[src/rtl/mux_sel_sequencer_pkg.sv]
// Shared types and constants for the 4:1 mux select sequencer.
//   state_t          : sequencer FSM states
//   SEL_W / LANES    : select width and number of mux lanes
//   first_sel/last_sel : select index at the start and end of a word
package mux_sel_sequencer_pkg;

  typedef enum logic [1:0] {
    IDLE  = 2'd0,
    SHIFT = 2'd1,
    GAP   = 2'd2
  } state_t;

  localparam int SEL_W = 2;
  localparam int LANES = 4;

  function automatic logic [SEL_W-1:0] first_sel(input bit lsb_first);
    return lsb_first ? 2'd0 : 2'd3;
  endfunction

  function automatic logic [SEL_W-1:0] last_sel(input bit lsb_first);
    return lsb_first ? 2'd3 : 2'd0;
  endfunction

endpackage

[src/rtl/mux_sel_sequencer.sv]
// Upstream control stage for a 4:1 bit mux: captures a 4-bit word on a
// valid/ready handshake, holds it on the mux data inputs and walks the
// select through all four lanes, returning the mux output as a serial
// valid/ready/last stream.
//   clk, rst_n          : clock, async active-low reset
//   in_valid/ready/data : parallel word input handshake
//   mux_data, mux_sel   : registered drive of the external mux
//   mux_out             : mux output (combinational return path)
//   ser_valid/ready/bit/last : serial output handshake
//   busy                : high while shifting or in the inter-word gap
module mux_sel_sequencer
  import mux_sel_sequencer_pkg::*;
#(
  parameter bit LSB_FIRST  = 1'b1,
  parameter int GAP_CYCLES = 0
) (
  input  logic             clk,
  input  logic             rst_n,
  input  logic             in_valid,
  output logic             in_ready,
  input  logic [LANES-1:0] in_data,
  output logic [LANES-1:0] mux_data,
  output logic [SEL_W-1:0] mux_sel,
  input  logic             mux_out,
  output logic             ser_valid,
  input  logic             ser_ready,
  output logic             ser_bit,
  output logic             ser_last,
  output logic             busy
);

  localparam logic [SEL_W-1:0] SEL_FIRST = first_sel(LSB_FIRST);
  // Adding 3 modulo 4 is a decrement for MSB-first order.
  localparam logic [SEL_W-1:0] SEL_STEP  = LSB_FIRST ? 2'd1 : 2'd3;
  localparam bit               NO_GAP    = (GAP_CYCLES == 0);
  localparam logic [3:0]       GAP_LOAD  = NO_GAP ? 4'd0 : 4'(GAP_CYCLES - 1);

  state_t     state, state_nxt;
  logic       rdy_en;     // holds in_ready low for the first cycle out of reset
  logic [1:0] bit_cnt;
  logic [3:0] gap_cnt;
  logic       bit_take, word_end, load;

  always_comb begin
    ser_valid = (state == SHIFT);
    ser_last  = (state == SHIFT) && (bit_cnt == 2'd3);
    busy      = (state != IDLE);
    ser_bit   = mux_out;
    bit_take  = ser_valid && ser_ready;
    word_end  = bit_take && (bit_cnt == 2'd3);
    // With no gap, the last-bit cycle doubles as the accept slot for the
    // next word so back-to-back words stream without a bubble.
    in_ready  = ((state == IDLE) && rdy_en) || (word_end && NO_GAP);
    load      = in_valid && in_ready;
  end

  always_comb begin
    state_nxt = state;
    case (state)
      IDLE:  if (load) state_nxt = SHIFT;
      SHIFT: begin
        if (word_end) begin
          if (load)        state_nxt = SHIFT;
          else if (NO_GAP) state_nxt = IDLE;
          else             state_nxt = GAP;
        end
      end
      GAP:   if (gap_cnt == 4'd0) state_nxt = IDLE;
      default: state_nxt = IDLE;
    endcase
  end

  always_ff @(posedge clk or negedge rst_n) begin
    if (!rst_n) begin
      state    <= IDLE;
      rdy_en   <= 1'b0;
      mux_data <= '0;
      mux_sel  <= SEL_FIRST;
      bit_cnt  <= 2'd0;
      gap_cnt  <= 4'd0;
    end else begin
      state  <= state_nxt;
      rdy_en <= 1'b1;
      if (load) begin
        mux_data <= in_data;
        mux_sel  <= SEL_FIRST;
        bit_cnt  <= 2'd0;
      end else if (bit_take) begin
        bit_cnt <= bit_cnt + 2'd1;
        // Select never wraps mid-word; only a new load returns it to the start.
        if (!word_end) mux_sel <= mux_sel + SEL_STEP;
      end
      if (word_end && !NO_GAP && !load)
        gap_cnt <= GAP_LOAD;
      else if (state == GAP && gap_cnt != 4'd0)
        gap_cnt <= gap_cnt - 4'd1;
    end
  end

endmodule

[config.mk]
export PLATFORM = ihp-sg13g2
export DESIGN_NAME = mux_sel_sequencer
export DESIGN_NICKNAME = d
export VERILOG_FILES = /design/src/rtl/mux_sel_sequencer_pkg.sv /design/src/rtl/mux_sel_sequencer.sv
export SDC_FILE = /design/constraint.sdc
export NUM_CORES = 1
export LEC_CHECK = 0
export BUFFER_PORTS_ARGS = -buffer_cell sg13g2_buf_2
export CORE_AREA = 17 17 80 83
export DETAILED_ROUTE_END_ITERATION = 10
export DIE_AREA = 0 0 97 100
export GPL_TIMING_DRIVEN = 1
export HOLD_SLACK_MARGIN = 0.12
export PLACE_DENSITY = 0.42
export REMOVE_ABC_BUFFERS = 1
export SLEW_MARGIN = 5
export SYNTH_ARGS = -nofsm -noshare
export SYNTH_HDL_FRONTEND = slang
export SYNTH_SLANG_ARGS = --single-unit
[constraint.sdc]
create_clock -name clk -period 1 [get_ports clk]
set_input_delay 0.05 -clock clk [delete_from_list [all_inputs] [get_ports clk]]
set_output_delay 0.05 -clock clk [all_outputs]
set_load 0.005 [all_outputs]
==> results of run 1 <==
## sequential cells by signal (all words and copies together), names as in the netlist
name / count
mux_data: 4
bit_cnt: 2
mux_sel: 2
rdy_en: 1
state: 1
## path summary, 6_finish.rpt
| check | start | end | depth (start not counted) |
|---|---|---|---|
| hold reg to reg | mux_sel[1] | mux_sel[1] | 2 |
| min in group asynchronous | rst_n | rdy_en | 2 |
| setup / recovery | bit_cnt[0] | ser_last | 4 |
| hold / removal | ser_ready | state[0] | 3 |
| setup reg to reg | bit_cnt[1] | mux_data[0] | 3 |
| max in group asynchronous | rst_n | mux_data[3] | 3 |
## cell type report
type                            instances  area (µm²)
Fill cell                             265        2590
Clock buffer                            3        27.2
Inverter                                2        10.9
Tie cell                                1        7.26
Timing Repair Buffer                   27         290
Sequential cell                        10         490
Multi-Input combinational cell         31         363
## layer usage
layer | global-route usage | up-vias | routed length, µm
Metal5 | 0 | - | 0
Metal3 | 0.0384 | 0 | 682
Metal4 | 0 | 0 | 0
Metal2 | 0.0804 | 165 | 1100
Metal1 | - | 220 | -
## metrics by stage
step / std cells / hold WS [ns] / power [W]
after floorplan: 44 / 0.100 / 0.00114
after global placement: 64 / 0.100 / 0.00137
after detailed placement: 64 / 0.100 / 0.00137
after CTS: 74 / 0.162 / 0.00152
after global routing: 74 / 0.168 / 0.00161
final: 74 / 0.162 / 0.00150
## where the power goes
group / switching [W] / internal [W]
sequential: 0.0000834 / 0.000780
clock: 0.0000809 / 0.0000597
combinational: 0.000190 / 0.000305
total: 0.000355 / 0.00114
## placed cells by master, fill, tap and decap left out
cell type and n:
sg13g2_buf_2 20, sg13g2_dfrbpq_1 10, sg13g2_dlygate4sd3_1 7, sg13g2_nand2_1 5, sg13g2_mux2_1 5, sg13g2_and2_1 4, sg13g2_buf_1 3, sg13g2_inv_1 2
sg13g2_nand3_1 2, sg13g2_a21o_1 2, sg13g2_a21oi_1 2, sg13g2_o21ai_1 2, sg13g2_nand4_1 1, sg13g2_nand2b_1 1, sg13g2_a21o_2 1, sg13g2_nand3b_1 1
sg13g2_xnor2_1 1, sg13g2_mux2_2 1, sg13g2_xor2_1 1, sg13g2_or3_1 1, sg13g2_a22oi_1 1, sg13g2_tiehi 1
## critical path, cell delays in order (launching register included)
cell and delay, ns:
sg13g2_dfrbpq_1 0.20, sg13g2_buf_1 0.13, sg13g2_and2_1 0.15, sg13g2_and2_1 0.10, sg13g2_buf_2 0.07
## cell families after synthesis
| group | after synthesis | synth area share |
|---|---|---|
| simple gates | 15 | 0.150 |
| other cells | 1 | 0.00798 |
| compound gates | 8 | 0.0958 |
| mux | 6 | 0.122 |
| buf+inv | 5 | 0.0539 |
| xor+xnor | 2 | 0.0319 |
| flops | 10 | 0.539 |
==> results.md, run 1 <==
* Placer congestion estimate at 0.436
* CTS tree: built
* Top cells by area, synth: sg13g2_dfrbpq_1 (54%), sg13g2_mux2_1 (10%), sg13g2_and2_1 (4.0%)
* Floorplan Core Area at 3770 µm²
* VDD IR max at 3.21 mV
* Final design area excluding fillers at ~1200 µm²
* Unique cell type count in the Yosys netlist at 21
* Post-detailed-route via-to-cell ratio at 5.20
* CTS H-Tree Depth at 1
* # Max-Cap Violations at 0
* Number of cells produced by synthesis at between 40 and 50
* Initial core utilization at 0.241
* Number of optimization iterations in the first detailed-route pass at 2
* Top-area cell type share of the netlist area at 0.539
* Run status: completed
* Die area at between 9000 and 10000 µm²
* Time the final worst path needs with I/O delays and setup at 0.862 ns
* Fraction of final layout cells with drive strength greater than 1 at 0.297
* Buffer cell driving the clock tree root: sg13g2_buf_2
* Synth warn at 1
* Placed cell area at between 1000 and 1500 µm²
* DP Worst Slack at ~0.16 ns
* RSZ-0062 raised after global routing: false
* Port-buffer cells at 17
* Routed length per placed instance at roughly 24 µm
* Rel. slew slack at 0.937
* Final routed wirelength across all metal layers at approximately 1800 µm
* Min-Delay Path Class: in2reg
* Final HPWL from detailed placement at 1340 µm
* Main flop type after synthesis: sg13g2_dfrbpq_1
* Nature of the critical path startpoint: flop
* Clock latency of the later-clocked register in the worst-skew pair at around 0.16 ns
* Via count at 385
* # setup viols final at 0
* Setup slack on the worst flop-to-flop path at approximately 0.14 ns
* Setup_tns at 0 ns
* Antenna diode count at 0
* Seq/Total Area, Yosys at 0.539
* Most numerous cell in the Yosys netlist: sg13g2_dfrbpq_1
* Mean post-synth cell area at roughly 19 µm²
* Initial DRC Count at 21
* Crit path capture type: output port
* Sink count of the clock tree at 10
* Top-level I/O count at 20
* Via count of the first global-routing pass at about 420
* Cell Area, Synth at 909 µm²
* Global-route wire length before repair at between 2000 and 3000 µm
* Area Growth Syn to Fin at 30.7%
* Final net count at 85
* Synth Register Bits at 10
* Clock-pin slew on the worst setup and hold paths at ~0.060 ns
* Die extent in y at approximately 100 µm
* Number of buffers inserted to repair setup after CTS at 0
* Core occupancy in the finished layout at 0.315
* # DRC at 0
* Die boundary width at 97 µm
* WS Path Type: reg2out
* Row cnt at 16
* Number of antenna violations at the first check in global routing at 0
* Number of gates resized after cts at 0
* Largest net degree at the start of global routing at 8
* Final cycle utilization of the critical path at 0.862
* Final count of pins violating max slew at 0
* N_taps at 0
* Antenna violation net count after detailed routing at 0
* Maximum buffer depth of the clock tree at 2
* Pins over their fanout limit at 0
* Total power density per cell area at 1260 nW/µm²
* Setup WS post-layout at 0.138 ns
* Clock buffer count from CTS at 3
* Total Routing Usage GR at 0.0281
* Leading post-synthesis cells by instance count: sg13g2_dfrbpq_1 (10), sg13g2_mux2_1 (5), sg13g2_nand2_1 (5)
* Maximum fanout along the worst path at 6
* Hold Fails Final Rpt at 0
* Worst path required time at around 0.95 ns
* Layout Skew at between 0.004 and 0.005 ns
* Critical path data arrival time at 0.81 ns
* Measured slew at the worst slew-check pin at 0.158 ns
* Timing-limited maximum frequency at about 1200 MHz
* Post-synth top area cell: sg13g2_dfrbpq_1
* Hold-fix buffers, CTS at 7
* Leakage power total at ~170 nW
* Leftover overflow at the end of global routing at 0
Power figures use the tool's default switching activity.
==> inputs of run 2 (changes only) <==
Settings changed: CORE_AREA 17 17 80 83 to 18 18 81 84, DIE_AREA 0 0 97 100 to 0 0 99 102.
==> results.md, run 2 (synthesized netlist as in run 1, its figures left out) <==
* Slowest cell on the critical path: sg13g2_dfrbpq_1
* Top-level I/O count at 20
* Die extent in y at about 100 µm
* # setup viols final at 0
* Placed cell area at between 1000 and 1500 µm²
* Buffer cell driving the clock tree root: sg13g2_buf_2
* Max incr delay on CP at around 0.26 ns
* Combinational fraction of design power at 0.312
* RSZ-0062 raised after global routing: false
* Crit path capture type: flop
* Leakage power total at between 150 and 200 nW
* Time the final worst path needs with I/O delays and setup at approximately 0.87 ns
* Clock latency of the later-clocked register in the worst-skew pair at 0.16 ns
* Antenna violation net count after detailed routing at 0
* Fraction of final layout cells with drive strength greater than 1 at 0.301
* Number of optimization iterations in the first detailed-route pass at 3
* Power share of the sequential group at 0.595
* Total placed cells including tap cells at 63
* Post-detailed-route via-to-cell ratio at about 5.4
* Final cycle utilization of the critical path at 0.873
* Number of buffers inserted to repair setup after CTS at 0
* Antenna diode count at 0
* Clock buffer count from CTS at 3
* Final count of pins violating max slew at 0
* Rel. slew slack at 0.934
* Combined area of the multi-input logic cells at about 360 µm²
* # DRC at 0
* Switching Power at 0.000348 W
* Number of gates resized after cts at 0
* # Max-Cap Violations at 0
* Timing-limited maximum frequency at ~1100 MHz
* Fillers at 280
* Routed length per placed instance at ~23 µm
* Critical Path, Cell by Cell: nand4_1, a21o_2, mux2_1
* Layout Skew at between 0.002 and 0.003 ns
* GR peak layer: Metal2
* CTS tree: built
* WS Path Type: reg2reg
* N_taps at 0
* Hold Fails Final Rpt at 0
* Non-filler instance count after layout at 73
* Worst path required time at ~1.1 ns
* Global-route wire length before repair at between 2000 and 3000 µm
* Initial DRC Count at 20
* Final net count at 84
* Measured slew at the worst slew-check pin at ~0.17 ns
* Top register by number of flip-flops: mux_data
* Largest net degree at the start of global routing at 8
* Fraction of Metal2 tracks used by global routing at 0.0639
* Die boundary width at about 100 µm
* Die area at 10100 µm²
* Clock-pin slew on the worst setup and hold paths at 0.06 ns
* GR Util Metal4 at 0
* Total Routing Usage GR at 0.0253
* Largest register FFs at 4
* Maximum fanout along the worst path at 7
* Most common cell after layout, fill and taps aside: sg13g2_buf_2
* Initial core utilization at 0.227
* Area Growth Syn to Fin at 29.9%
* Largest registers: mux_data x4, bit_cnt x2, mux_sel x2
* Total power density per cell area at about 1300 nW/µm²
* Hold-fix buffers, CTS at 7
* Final HPWL from detailed placement at 1350 µm
* Final design area excluding fillers at between 1000 and 1500 µm²
* Floorplan Core Area at 4010 µm²
* Row cnt at 17
* VDD IR max at between 3 and 4 mV
* CTS H-Tree Depth at 1
* Number of antenna violations at the first check in global routing at 0
* Share of total power in the clock network at 0.093
* Final routed wirelength across all metal layers at between 1500 and 2000 µm
* Leftover overflow at the end of global routing at 0
* Placer congestion estimate at 0.468
* Port-buffer cells at 17
* Via count at approximately 400
* Setup_tns at 0 ns
* Pins over their fanout limit at 0
* P_int at around 0.0011 W
* Min-Delay Path Class: in2reg
* Nature of the critical path startpoint: flop
* Sink count of the clock tree at 10
* Via count of the first global-routing pass at 409
* Most used cells in the layout excluding fill and tap cells: sg13g2_buf_2 (20), sg13g2_dfrbpq_1 (10), sg13g2_dlygate4sd3_1 (7)
* Flip-flop and latch area at 490 µm²
* Sw Ratio at 0.234
* Maximum buffer depth of the clock tree at 2
* Metal3 track demand over resource at 0.0398
* Run status: completed
* Critical path data arrival time at about 0.9 ns
==> run 2: cell types whose count changed in the layout (fill, tap and decap cells not counted), sizes merged <==
cell,change
buf,-1
==> run 2: final cells by class <==
cell class              instances  share of cell area
multi-input cells              31               0.307
inverters                       2             0.00922
tie cells                       1             0.00614
repair buffers                 26               0.240
clock buffers                   3              0.0230
flip-flops and latches         10               0.415
==> run 2: critical path: cells and delay by family (launching register included) <==
family           cells  cell delay [ns]
AO/OA/AOI/OAI        1             0.20
flip-flops           1             0.26
multiplexers         1             0.14
AND/OR/NAND/NOR      1             0.16
==> run 2: worst paths after layout <==
check,start,end,slack [ns],cells after the start
max,bit_cnt[0],mux_data[1],0.13,3
min,ser_ready,state[0],0.16,3
max reg2reg,bit_cnt[0],mux_data[1],0.13,3
min reg2reg,mux_data[0],mux_data[0],0.32,1
max in group asynchronous,rst_n,mux_data[0],0.30,3
min in group asynchronous,rst_n,mux_sel[0],0.46,2
==> run 2: power groups by stage <==
| stage | clock (W) | combinational, W | sequential, W |
|---|---|---|---|
| 5_1_grt | 0.000164 | 0.000517 | 0.000906 |
| 2_1_floorplan | 0 | 0.000256 | 0.000883 |
| 4_1_cts | 0.000145 | 0.000478 | 0.000886 |
| 3_5_place_dp | 0 | 0.000461 | 0.000894 |
| 3_3_place_gp | 0 | 0.000461 | 0.000893 |
| 6_report | 0.000138 | 0.000464 | 0.000885 |
==> run 2: layer usage <==
layer	wire length [µm]	share of wire	up-vias
Metal4	0	0	0
Metal5	0	0	-
Metal3	820	0.48	0
Metal2	879	0.52	179
Metal1	-	-	218
==> run 2: through the flow <==
step | hold slack (ns) | setup WS, ns | util | power [W]
2_1_floorplan | 0.100 | 0.171 | - | 0.00114
4_1_cts | 0.159 | 0.120 | 0.295 | 0.00151
3_5_place_dp | 0.100 | 0.142 | 0.259 | 0.00135
3_3_place_gp | 0.100 | 0.148 | 0.259 | 0.00135
5_1_grt | 0.166 | 0.0554 | 0.295 | 0.00159
6_report | 0.161 | 0.127 | 0.295 | 0.00149
==> inputs of run 3 (changes only) <==
Settings changed: CORE_AREA 18 18 81 84 to 25 25 88 91, DIE_AREA 0 0 99 102 to 0 0 113 116, REMOVE_ABC_BUFFERS 1 to not set.
==> results.md, run 3 (synthesized netlist as in run 1, its figures left out) <==
* Most used cells in the layout excluding fill and tap cells: sg13g2_buf_2 (20), sg13g2_dfrbpq_1 (10), sg13g2_dlygate4sd3_1 (7)
* Routed Metal4 length at around 10 µm
* Max incr delay on CP at ~0.2 ns
* Combined area of the multi-input logic cells at 363 µm²
* Hold Fails Final Rpt at 0
* Area Growth Syn to Fin at 30.7%
* Hold Path Stages at 3
* Placed cell area at between 1000 and 1500 µm²
* Number of optimization iterations in the first detailed-route pass at 2
* Sink count of the clock tree at 10
* Largest registers: mux_data x4, bit_cnt x2, mux_sel x2
* WHS Endpoint: state[0]
* Final design area excluding fillers at about 1200 µm²
* Die area at 13100 µm²
* Syn Nets at 56
* Rel. slew slack at 0.932
* CTS H-Tree Depth at 1
* Core occupancy in the finished layout at 0.296
* WS Path Type: reg2out
* Final net count at 85
* Timing-limited maximum frequency at around 1100 MHz
* Crit path capture type: output port
* Setup_tns at 0 ns
* Final HPWL from detailed placement at ~1500 µm
* Floorplan Core Area at about 4000 µm²
* Via count of the first global-routing pass at about 420
* Most used cell along the critical path: sg13g2_and2_1
* Time the final worst path needs with I/O delays and setup at just under 0.9 ns
* Metal2 layer wirelength in the final routing at around 1100 µm
* Top register by number of flip-flops: mux_data
* Largest register FFs at 4
* Port-buffer cells at 17
* VDD IR max at between 2 and 3 mV
* Initial DRC Count at 44
* Die extent in y at between 100 and 150 µm
* Number of gates resized after cts at 0
* Initial core utilization at 0.227
* RSZ-0062 raised after global routing: false
* Final count of pins violating max slew at 0
* Buffer cell driving the clock tree root: sg13g2_buf_2
* Worst path required time at 0.95 ns
* Reg-to-Reg Start: bit_cnt[0]
* Critical Path, Cell by Cell: buf_1, and2_1, and2_1, buf_2
* Final cycle utilization of the critical path at 0.884
* Via count at between 300 and 400
* Reg2reg path depth at 3
* Setup slack on the worst flop-to-flop path at 0.12 ns
* Critical path data arrival time at ~0.83 ns
* Most common cell after layout, fill and taps aside: sg13g2_buf_2
* Nature of the critical path startpoint: flop
* Clock-pin slew on the worst setup and hold paths at about 0.060 ns
* Antenna violation net count after detailed routing at 0
* Fillers at 271
* Row cnt at 17
* Min-Delay Path Class: in2reg
* Maximum buffer depth of the clock tree at 2
* Startpoint of the tightest hold check path: ser_ready
* Total power density per cell area at 1270 nW/µm²
* FF-to-FF End: mux_data[2]
* Total Routing Usage GR at 0.0218
* Measured slew at the worst slew-check pin at roughly 0.17 ns
* Fraction of final layout cells with drive strength greater than 1 at 0.297
* N_taps at 0
* Top-level I/O count at 20
* Maximum fanout along the worst path at 5
* Die boundary width at between 100 and 150 µm
* Layout Skew at about 0.0046 ns
* Non-filler instance count after layout at between 70 and 80
* Pins over their fanout limit at 0
* Clock buffer count from CTS at 3
* Slowest cell on the critical path: sg13g2_dfrbpq_1
* Largest net degree at the start of global routing at 8
* Leftover overflow at the end of global routing at 0
* Total placed cells including tap cells at 64
* # Max-Cap Violations at 0
* # setup viols final at 0
* Flip-flop and latch area at around 500 µm²
* Global-route wire length before repair at between 2000 and 3000 µm
* Number of antenna violations at the first check in global routing at 0
* Antenna diode count at 0
* Leakage power total at approximately 180 nW
* Final routed wirelength across all metal layers at about 1900 µm
* # DRC at 0
* Number of buffers inserted to repair setup after CTS at 0
* Clock latency of the later-clocked register in the worst-skew pair at 0.16 ns
* Routed length per placed instance at 25.7 µm
* CTS tree: built
* Run status: completed
* Post-detailed-route via-to-cell ratio at around 5.2
* Placer congestion estimate at just under 0.5
* Amount of wire on Metal3 after detailed routing at roughly 760 µm
==> run 3: cell types whose count changed in the layout (fill, tap and decap cells not counted), sizes merged <==
cell and change:
buf +1
==> run 3: layout make-up <==
type	count	area share
inverter	2	0.00916
sequential	10	0.412
clock buffer	3	0.0229
multi-input combinational	31	0.305
timing repair buffer	27	0.244
tie	1	0.00611
==> run 3: where the power goes <==
group / internal (W) / switching, W
combinational: 0.000305 / 0.000198
sequential: 0.000780 / 0.0000856
clock: 0.0000598 / 0.0000840
total: 0.00114 / 0.000367
==> run 3: what timing repair did <==
action | CTS | global route
hold buffers | 7 | 0
endpoints found under the hold margin | 10 | 0
setup endpoints to repair | 0 | 0
==> run 3: worst max-delay path by stage <==
stage                from     endpoint  slack (ns)  cells after the start
2_1_floorplan    state[0]  mux_data[0]        0.18                      4
3_3_place_gp   bit_cnt[0]  mux_data[3]        0.15                      3
3_5_place_dp   bit_cnt[0]  mux_data[3]        0.11                      3
4_1_cts        bit_cnt[0]  mux_data[2]         0.1                      3
5_1_grt        bit_cnt[0]  mux_data[0]        0.02                      3
6_report       bit_cnt[1]     ser_last        0.12                      4
==> run 3: per-layer routing <==
metal / share of wire / GRT usage
Metal4: 0.0053 / 0
Metal5: 0 / 0
Metal2: 0.59 / 0.0598
Metal3: 0.40 / 0.0302
==> run 3: worst max-delay path, delay by kind of cell (launching register included) <==
| kind | cells | cell delay [ns] |
|---|---|---|
| buffers and inverters | 2 | 0.20 |
| flip-flops | 1 | 0.20 |
| AND/OR/NAND/NOR | 2 | 0.27 |
==> run 3: metrics by stage <==
step	power (W)	worst slack (ns)	hold WS (ns)
floorplan	0.00118	0.184	0.129
global placement	0.00138	0.154	0.100
detailed placement	0.00137	0.110	0.100
CTS	0.00154	0.0976	0.152
global route	0.00161	0.0159	0.164
finish	0.00151	0.116	0.161
